`config.mk`:
```
export PLATFORM = ihp-sg13g2
export DESIGN_NAME = button_conditioner
export DESIGN_NICKNAME = d
export VERILOG_FILES = /design/src/rtl/button_conditioner.sv
export SDC_FILE = /design/constraint.sdc
export NUM_CORES = 1
export LEC_CHECK = 0
export BUFFER_PORTS_ARGS = -buffer_cell sg13g2_buf_2
export CAP_MARGIN = 20
export CORE_MARGIN = 24
export CORE_UTILIZATION = 25
export DETAILED_ROUTE_END_ITERATION = 10
export GPL_ROUTABILITY_DRIVEN = 0
export SLEW_MARGIN = 20
export SYNTH_ARGS = -nofsm -noshare
export SYNTH_HDL_FRONTEND = slang
export SYNTH_SLANG_ARGS = --single-unit
export TNS_END_PERCENT = 10
```
`constraint.sdc`:
```
create_clock -name clk -period 1.3 [get_ports clk]
set_clock_uncertainty 0.05 [all_clocks]
set_input_delay 0.26 -clock clk [delete_from_list [all_inputs] [get_ports clk]]
set_output_delay 0.26 -clock clk [all_outputs]
set_load 0.02 [all_outputs]
```
`src/rtl/button_conditioner.sv`:
```
// Synchronises and debounces four raw active-low keys into clean active-high button levels
// plus one-cycle press pulses. Define BTN_LATCH_EN to hold a one-hot selection after release.
module button_conditioner #(
  parameter int unsigned DEBOUNCE_CYCLES = 500000,
  parameter int unsigned CNT_W           = 19
) (
  input  logic       clk,
  input  logic       rst_n,
  input  logic       key_red_n,
  input  logic       key_green_n,
  input  logic       key_blue_n,
  input  logic       key_yellow_n,
  output logic       button_red,
  output logic       button_green,
  output logic       button_blue,
  output logic       button_yellow,
  output logic [3:0] press_pulse
);

  localparam int unsigned    NumKeys = 4;
  localparam logic [CNT_W-1:0] CntMax = CNT_W'(DEBOUNCE_CYCLES - 1);

  logic [NumKeys-1:0] key_raw;
  logic [NumKeys-1:0] sync1_q, sync2_q;
  logic [NumKeys-1:0] pressed;
  logic [NumKeys-1:0] stable_q, stable_d;
  logic [NumKeys-1:0] stable_dly_q;
  logic [NumKeys-1:0] rise;
  logic [NumKeys-1:0] button_q, button_d;
  logic [NumKeys-1:0] pulse_q;
  logic [CNT_W-1:0]   cnt_q [NumKeys];
  logic [CNT_W-1:0]   cnt_d [NumKeys];

  assign key_raw = {key_yellow_n, key_blue_n, key_green_n, key_red_n};

  // Sync flops reset to 1 so a held key looks released until it is genuinely sampled.
  always_ff @(posedge clk or negedge rst_n) begin
    if (!rst_n) begin
      sync1_q <= '1;
      sync2_q <= '1;
    end else begin
      sync1_q <= key_raw;
      sync2_q <= sync1_q;
    end
  end

  assign pressed = ~sync2_q;

  always_comb begin
    for (int i = 0; i < NumKeys; i++) begin
      stable_d[i] = stable_q[i];
      cnt_d[i]    = '0;
      if (pressed[i] != stable_q[i]) begin
        if (cnt_q[i] == CntMax) begin
          stable_d[i] = pressed[i];
        end else begin
          cnt_d[i] = cnt_q[i] + 1'b1;
        end
      end
    end
  end

  always_ff @(posedge clk or negedge rst_n) begin
    if (!rst_n) begin
      stable_q <= '0;
      for (int i = 0; i < NumKeys; i++) begin
        cnt_q[i] <= '0;
      end
    end else begin
      stable_q <= stable_d;
      for (int i = 0; i < NumKeys; i++) begin
        cnt_q[i] <= cnt_d[i];
      end
    end
  end

  assign rise = stable_q & ~stable_dly_q;

`ifdef BTN_LATCH_EN
  // Lowest index wins on simultaneous presses: red > green > blue > yellow.
  always_comb begin
    button_d = button_q;
    if (rise[0]) begin
      button_d = 4'b0001;
    end else if (rise[1]) begin
      button_d = 4'b0010;
    end else if (rise[2]) begin
      button_d = 4'b0100;
    end else if (rise[3]) begin
      button_d = 4'b1000;
    end
  end
`else
  always_comb begin
    button_d = stable_q;
  end
`endif

  always_ff @(posedge clk or negedge rst_n) begin
    if (!rst_n) begin
      stable_dly_q <= '0;
      pulse_q      <= '0;
      button_q     <= '0;
    end else begin
      stable_dly_q <= stable_q;
      pulse_q      <= rise;
      button_q     <= button_d;
    end
  end

  assign button_red    = button_q[0];
  assign button_green  = button_q[1];
  assign button_blue   = button_q[2];
  assign button_yellow = button_q[3];
  assign press_pulse   = pulse_q;

endmodule

```
# After elaboration in Yosys (flattened, before gate mapping)
# Index checks and enable logic that the tools add are counted.
[op_classes]
add_sub_neg = 4
n_eq_ne = 8
n_mux = 8
bitwise = 3
reduce_logical = 4
[op_table]
columns = ["operator", "count"]
rows = [
  ["two-way mux 19 bit", 8],
  ["adder 19 x 1 -> 19 bit (second input constant)", 4],
  ["equality test 19 bit (second input constant)", 4],
  ["inverter 4 bit", 2],
  ["AND reduction 2 bit", 4],
  ["bitwise AND 4 bit", 1],
  ["!= test 1 bit", 4],
]
[totals]
regBits = 96
input_bits = 6
elab_cells = 39

# Longest topological paths before layout
# Gate-level depths: netlist of run 1.
[depth]
depth_word = 3
depth_mapped = 7
ltp_nobuf = 4

# Worst setup path before layout of run 1
# No wires, ideal clock.
[synth_timing]
path_kind = "register -> register"
start = "register cnt_q[0] (netlist bit)"
end = "register stable_q[3], in the netlist button_d[3]"
setup_time_ns = 0.122
arrival_ns = 1.015
t_required_ns = 1.128
path_slack_ns = 0.114
path_stages_with_launch = 7
synth_period_minus_slack_ns = 1.186
path_cell_list = "dfrbpq_1 buf_8 and4_1 buf_8 nand2_2 nor4_2 mux2_1"
[synth_between]
elab_chain_len = 2
[synth_lines]
columns = ["item", "line_no", "rtl"]
rows = [
  ["from (decl)", "31", "logic [CNT_W-1:0] cnt_q [NumKeys];"],
  ["from (signal, indexed assignment)", "72", "cnt_q[i] <= cnt_d[i];"],
  ["equality test 19 bit", "54", "if (cnt_q[i] == CntMax) begin"],
  ["AND reduction 2 bit (no source line)", "--", ""],
  ["to (signal assigned)", "70", "stable_q <= stable_d;"],
  ["to (decl)", "26", "logic [NumKeys-1:0] stable_q, stable_d;"],
]
# Every way passes these cells.
# A chain may end at the register's enable or synchronous reset.

==> results of run 1 <==
-- Yosys cell counts, types with 8 or more instances --
cell	number
nand3_1	19
and4_1	8
xnor2_1	42
buf_2	14
inv_1	22
nand4_1	23
o21ai_1	13
buf_1	13
nor4_1	19
nand2_1	17
dfrbpq_1	96
or3_1	11
nor2_1	62
xor2_1	18
nor3_1	19
-- routing by layer --
| metal | up-vias | wire [um] | GRT usage |
|---|---|---|---|
| Metal5 | - | 0 | 0 |
| Metal3 | 30 | 5110 | 0.0499 |
| Metal2 | 1456 | 6370 | 0.0738 |
| Metal1 | 1703 | - | - |
| Metal4 | 0 | 98 | 0 |
-- sequential cells by signal, indices dropped and copies added (netlist names) --
name	flops
button_d	4
sync2_q	4
button_q	4
press_pulse	4
cnt_q	76
sync1_q	4
-- power breakdown --
part / internal, mW / total, mW / switching (mW)
combinational: 0.0470 / 0.125 / 0.0775
clock: 1.84 / 2.68 / 0.842
sequential: 4.03 / 4.06 / 0.0240
total: 5.92 / 6.87 / 0.943
-- worst max-delay path: stages (launching register included) --
cell	delay [ns]
dfrbpq_1	0.23
nand4_1	0.19
or4_1	0.31
or3_1	0.16
a221oi_1	0.14
-- timing repair --
| item | in CTS | in global routing |
|---|---|---|
| hold endpoints to repair | 0 | 3 |
| hold buffers | 0 | 3 |
| endpoints found under the setup margin | 0 | 5 |
| gates resized for setup | 0 | 1 |
-- cell families after synthesis --
| family | count (synthesis) |
|---|---|
| xor gates and xnor gates | 60 |
| DFF | 96 |
| AOI/OAI and AO/OA | 30 |
| buffers and inverters | 57 |
| muxes | 4 |
| and+or+nand+nor | 204 |
-- per-stage QoR --
step	cells	util	setup slack (ns)
after floorplan	451	-	0.114
after global placement	473	0.261	0.132
after detailed placement	473	0.261	0.110
after CTS	490	0.284	0.0988
after global routing	493	0.286	0.00711
final	493	0.286	0.0756
-- worst min-delay path by stage --
stage | endpoint | depth (start not counted) | start | slack, ns
after floorplan | sync2_q[0] | 0 | sync1_q[0] | 0.13
after global placement | sync2_q[3] | 0 | sync1_q[3] | 0.13
after detailed placement | sync2_q[1] | 0 | sync1_q[1] | 0.14
after CTS | sync1_q[2] | 2 | key_blue_n | 0.002
after global routing | sync1_q[1] | 2 | key_green_n | 0.001
final | sync1_q[1] | 2 | key_green_n | 0.02
-- layout make-up --
class	count	area share
clock buffers	17	0.0808
inverters	22	0.0129
flip-flops and latches	96	0.507
multi-input cells	298	0.344
repair buffers	60	0.0557
==> metrics.cfg, run 1 <==
[clock_network]
root_buffer = buf_8
numCtsBuffers = 17
htree_levels = 4
clock_latency_ns = 0.30
cts_buffer_depth = 2
cts_tree = built
cts_setup_buffers = 0
path_clk_slew_ns = 0.03
cts_sinks = 96

[logic_synthesis]
synthMuxAreaShare = 0.00866
synth_xor_area_frac = 0.104
yosysSeqAreaShare = 0.561
ys_top_cells_by_area = dfrbpq_1 56%, xnor2_1 7.3%, nor2_1 5.4%, xor2_1 3.1%, nand4_1 3.0%
synth.ff_latch_count = 96
synth-main-ff-cell = dfrbpq_1
avgSynthCellArea_um2 = 18.6
syn_nets = 457
synth_top_area_frac = 0.561
yosys_warnings = 1
synth_area_leader_cell = dfrbpq_1
synth_cell_types = 29
synth_comb_area_leader = simple AND/OR/NAND/NOR gates
yosys.area_share.simple = 0.230
synthCells = 451
synth_compound_area_frac = 0.0383
synth_area_mm2 = 0.00838

[timing]
hold_viol = 0
tightest_slew_ns = 0.303
fin_tns_setup_ns = 0
fmax_mhz = 817
report.final.slew_viol_count = 0
maxSlewHeadroom = 0.879
hold-worst-slack_ns = 0.0218
setup_viol = 0
rsz0062_at_grt = no
drv_fanout = 1
min_period_ns = 1.22
post-route-period-util = 0.942

[pwr]
p_leak_nw = 1490
finalPower_mw = 6.87
cellPowerDensity_mw_per_mm2 = 740
vdd_drop_max_mv = 13.3

[global_route]
grt_pass1_vias = 3315
grt_pass1_wl_mm = 19.3
grt.total_usage = 0.0303
grt-ovfl-total = 0
grt_max_degree = 17
antenna_found_initial = 0

[routing]
routed_wl_mm = 11.6
dr_total_vias = 3189
drtIter0Drc = 97
vias_per_cell = 6.47
wire_per_inst_um = 23.5
first_pass_iters = 4
drt_drc_violations_left = 0
detail-route-antenna-nets = 0

[floorplanning]
die_height_um = 231
tap_cells = 0
start_util = 0.258
core_area_mm2 = 0.0325
io_pins = 14
dieArea_mm2 = 0.0534
row_count = 47
die_w_um = 231

[finish]
area_growth_pct = 10.8
final_common_cell = dfrbpq_1
multi_input_area_mm2 = 0.00319
final_cell_mix = 96 x dfrbpq_1, 62 x nor2_1, 42 x xnor2_1
drive_gt1_frac = 0.0852
nets = 501
register_area_mm2 = 0.00470
final_cell_area_mm2 = 0.00928
antenna_cells = 0
fillers = 2149

[worst_hold_path]
hp-class = in -> reg

[outcome]
violations = fanout limit
status = finished, violations left

[setup_path]
rr_worst_depth = 4
r2r_start = cnt_q[67]
worstPathMaxFanout = 6
path_class = reg -> reg
required_ns = 1.40
endpoint_kind = register
r2r_slack_ns = 0.08
rr_endpoint = cnt_q[74]
crit_path_start_kind = register
critPathLaunch = cnt_q[67]
crit_end = cnt_q[74]
arrival_ns = 1.33

[placed_design]
dpl_cell_area_mm2 = 0.00848
dp_hpwl_mm = 8.59
port_buffers = 13

[job]
max_cap_violations = 0

Note: power is estimated with default switching activity, not from simulation.
==> inputs of run 2 (changes only) <==
CORE_MARGIN = unset   (was 24)
GPL_TIMING_DRIVEN = 0   (was unset)
PLACE_DENSITY = 0.51   (was unset)
==> run 2 against run 1 <==
  * The run ends with fanout limit, setup timing unresolved
  * Highest routed layer unchanged
  * Worst hold slack barely moved
  * Total power increased by 0.29%
  * Non-clock buffer count increased by 19
==> metrics.cfg, run 2 (synthesized netlist as in run 1, its figures left out) <==
[finish]
nets = 520
largest_reg_flops = 76
drive_gt1_frac = 0.148
top_register = cnt_q
antenna_cells = 0
final_common_cell = dfrbpq_1
final_util = 0.290
area_growth_pct = 14.7
final_cell_mix = 85 x dfrbpq_1, 62 x nor2_1, 42 x xnor2_1

[setup_path]
r2r_start = cnt_q[57]
arrival_ns = 1.44
crit_path_start_kind = register
path_class = reg -> reg
rr_worst_depth = 8
required_ns = 1.40
worstPathMaxFanout = 8
endpoint_kind = register
r2r_slack_ns = -0.04
rr_endpoint = cnt_q[73]

[clock_network]
clock_latency_ns = 0.30
htree_levels = 4
path_clk_slew_ns = 0.03
cts_hold_buf = 0
cts_tree = built
root_buffer = buf_8
numCtsBuffers = 17
cts_sinks = 96
cts_buffer_depth = 2

[timing]
setup_ws_ns = -0.0358
hold-worst-slack_ns = 0.0215
hold_viol = 0
setup_viol = 3
maxSlewHeadroom = 0.902
rsz0062_at_grt = yes
fin_tns_setup_ns = -0.0492
min_period_ns = 1.34
post-route-period-util = 1.03
drv_fanout = 1
fmax_mhz = 749
report.final.slew_viol_count = 0
tightest_slew_ns = 0.246

[pwr]
vdd_drop_max_mv = 6.28
finalPower_mw = 6.89
cellPowerDensity_mw_per_mm2 = 717
p_leak_nw = 1520

[floorplanning]
row_count = 48
die_height_um = 218
die_w_um = 218
io_pins = 14
start_util = 0.253
dieArea_mm2 = 0.0475
core_area_mm2 = 0.0331
tap_cells = 0

[worst_hold_path]
holdPathEnd = sync1_q[0]
hp-start = key_red_n
hp-class = in -> reg
min_path_cells = 2

[routing]
routed_wl_mm = 11.9
drtIter0Drc = 112
detail-route-antenna-nets = 0
dr_wl_metal3_mm = 5.27
metal4_length_um = 66
drt_drc_violations_left = 0
wire_per_inst_um = 23.2
first_pass_iters = 4
wl_metal2_mm = 6.53
vias_per_cell = 6.27
dr_total_vias = 3209

[placed_design]
port_buffers = 13
dp_hpwl_mm = 8.52
post-place-ws_ns = -0.255

[global_route]
grtUsagemetal4 = 0
busiest_layer = Metal2
grt_pass1_wl_mm = 19.5
grt.total_usage = 0.0346
grt_max_degree = 17
grt-ovfl-total = 0
metal3_usage = 0.0585
grtUsagemetal2 = 0.0824
grt_pass1_vias = 3351
antenna_found_initial = 0

[outcome]
violations = fanout limit, setup timing
status = finished, violations left

[job]
max_cap_violations = 0

-- run 2: changes by cell type in the layout (fill, tap and decap cells not counted), sizes merged --
| cell | previous run | this run |
|---|---|---|
| dlygate4sd3 | 3 | 0 |
| buf | 74 | 96 |
-- run 2: per-layer routing --
layer / vias to the layer above / share of wire
Metal5: - / 0
Metal4: 0 / 0.0056
Metal1: 1737 / -
Metal2: 1453 / 0.55
Metal3: 19 / 0.44
-- run 2: cell type report --
type	instances	area, um2
Inverter	22	120
Sequential cell	96	4720
Fill cell	2189	23500
Clock buffer	17	749
Multi-Input combinational cell	298	3210
Timing Repair Buffer	44	381
Buffer	35	426
-- run 2: repair_timing --
| action | 4_1_cts | 5_1_grt |
|---|---|---|
| setup endpoints to repair | 11 | 27 |
| setup buffers | 0 | 4 |
| gates resized for setup | 6 | 23 |
| pin swaps | 3 | 5 |
-- run 2: worst max path at each step --
stage | to | cells past startpoint | slack [ns] | startpoint
after global placement | cnt_q[71] | 1 | -0.49 | rst_n
after detailed placement | cnt_q[15] | 5 | -0.25 | rst_n
after floorplan | button_d[3] | 6 | 0.11 | cnt_q[0]
after CTS | cnt_q[73] | 8 | -0.05 | cnt_q[57]
after global routing | cnt_q[73] | 8 | -0.09 | cnt_q[57]
final | cnt_q[73] | 8 | -0.04 | cnt_q[57]
-- run 2: where the power goes --
| part | switching, mW | internal (mW) |
|---|---|---|
| Clock | 0.847 | 1.84 |
| Sequential | 0.0218 | 4.04 |
| Combinational | 0.0853 | 0.0515 |
| Total | 0.954 | 5.93 |
-- run 2: critical path: stages (launching register included) --
cell and delay [ns]:
dfrbpq_2 0.18, buf_8 0.07, nand4_1 0.11, buf_4 0.11
buf_4 0.09, or4_1 0.21, buf_4 0.10, or3_1 0.14
a221oi_1 0.14
-- run 2: stage by stage --
step                std cells  cell area [um2]
finish                    512             9610
global placement          464             8500
detailed placement        491             8690
global route              512             9610
CTS                       508             9480
floorplan                 451             8380
==> inputs of run 3 (changes only) <==
SETUP_SLACK_MARGIN = 0.02   (was unset)
TNS_END_PERCENT = unset   (was 10)
==> run 3 against run 2 <==
  * Critical path type unchanged
  * Critical endpoint is now cnt_q[36]
  * Via count rose by 0.84%
  * Highest routed layer unchanged
  * The flow finishes with violations (fanout limit)
  * Worst hold slack barely moved
  * Die area did not move
  * Clock power barely moved
  * Combinational power barely moved
  * Critical path depth did not move
==> metrics.cfg, run 3 (synthesized netlist as in run 1, its figures left out) <==
[outcome]
status = finished, violations left
violations = fanout limit

[setup_path]
critPathLaunch = cnt_q[19]
path_class = reg -> reg
rr_endpoint = cnt_q[36]
endpoint_kind = register
crit_path_start_kind = register
arrival_ns = 1.38
r2r_slack_ns = 0.04
r2r_start = cnt_q[19]
crit_end = cnt_q[36]
worstPathMaxFanout = 6
rr_worst_depth = 8
required_ns = 1.42

[clock_network]
cts_sinks = 96
numCtsBuffers = 17
cts_buffer_depth = 2
root_buffer = buf_8
clock_latency_ns = 0.30
path_clk_slew_ns = 0.03
htree_levels = 4
cts_tree = built

[routing]
dr_total_vias = 3236
first_pass_iters = 4
detail-route-antenna-nets = 0
routed_wl_mm = 12.0
wire_per_inst_um = 23.0
drtIter0Drc = 101
vias_per_cell = 6.19
drt_drc_violations_left = 0

[finish]
final_cell_mix = 86 x dfrbpq_1, 62 x nor2_1, 47 x buf_1
final_util = 0.293
final_cell_area_mm2 = 0.00968
antenna_cells = 0
multi_input_area_mm2 = 0.00321
area_growth_pct = 15.6
register_area_mm2 = 0.00472
largest_reg_flops = 76
drive_gt1_frac = 0.143
nets = 531
top_register = cnt_q
final_common_cell = dfrbpq_1
fillers = 2188

[timing]
hold_viol = 0
fin_tns_setup_ns = 0
post-route-period-util = 0.971
report.final.slew_viol_count = 0
rsz0062_at_grt = yes
setup_viol = 0
tightest_slew_ns = 0.249
maxSlewHeadroom = 0.901
min_period_ns = 1.26
drv_fanout = 1
fmax_mhz = 792
hold-worst-slack_ns = 0.0218

[global_route]
grt_max_degree = 17
grt_pass1_wl_mm = 19.6
grt_pass1_vias = 3350
antenna_found_initial = 0
grt.total_usage = 0.0348
grt-ovfl-total = 0

[floorplanning]
row_count = 48
dieArea_mm2 = 0.0475
tap_cells = 0
io_pins = 14
die_w_um = 218
core_area_mm2 = 0.0331
die_height_um = 218
start_util = 0.253

[worst_hold_path]
hp-class = in -> reg

[pwr]
vdd_drop_max_mv = 6.63
p_leak_nw = 1510
cellPowerDensity_mw_per_mm2 = 712

[placed_design]
dp_hpwl_mm = 8.52
dpl_cell_area_mm2 = 0.00869
port_buffers = 13

[job]
max_cap_violations = 0

run 3: changes by cell type in the layout (fill, tap and decap cells not counted), sizes merged:
cell  previous run  this run
buf             96       107
run 3: per-layer routing:
metal,GRT usage,routed length [um],share of wire,vias to the layer above
Metal5,0,0,0,-
Metal4,0,57,0.0047,0
Metal3,0.0582,5260,0.44,19
Metal2,0.0836,6700,0.56,1459
Metal1,-,-,-,1758
run 3: how the worst min path moves through the flow:
stage	start	end	depth (start not counted)
after floorplan	sync1_q[0]	sync2_q[0]	0
after CTS	key_red_n	sync1_q[0]	2
final	key_red_n	sync1_q[0]	2
after global routing	key_green_n	sync1_q[1]	2
after global placement	sync1_q[1]	sync2_q[1]	0
after detailed placement	sync1_q[0]	sync2_q[0]	0
run 3: final cells by class:
cell class,instances,area share
Sequential cell,96,0.488
Clock buffer,17,0.0774
Timing Repair Buffer,59,0.0517
Inverter,22,0.0124
Multi-Input combinational cell,298,0.332
Buffer,31,0.0393
run 3: power breakdown:
part | switching, mW | internal, mW
Combinational | 0.0872 | 0.0523
Sequential | 0.0219 | 4.04
Clock | 0.850 | 1.84
run 3: what timing repair did:
action	in CTS	in global routing
pin swaps	5	12
setup buffers	6	13
hold buffers	0	0
endpoints found under the setup margin	14	29
resized for setup	9	22
run 3: critical path: stages, from the launching register on:
cell	delay (ns)
dfrbpq_2	0.19
buf_8	0.07
nand4_1	0.12
buf_2	0.13
buf_8	0.08
or4_1	0.21
buf_8	0.10
or3_1	0.13
a21oi_1	0.07
run 3: through the flow:
step                instances  worst slack [ns]  total power, mW
global route              523           -0.0435             7.06
finish                    523            0.0377             6.89
CTS                       514           0.00162             6.94
global placement          464            -0.492             4.22
detailed placement        491            -0.255             4.23
floorplan                 451             0.114             4.15
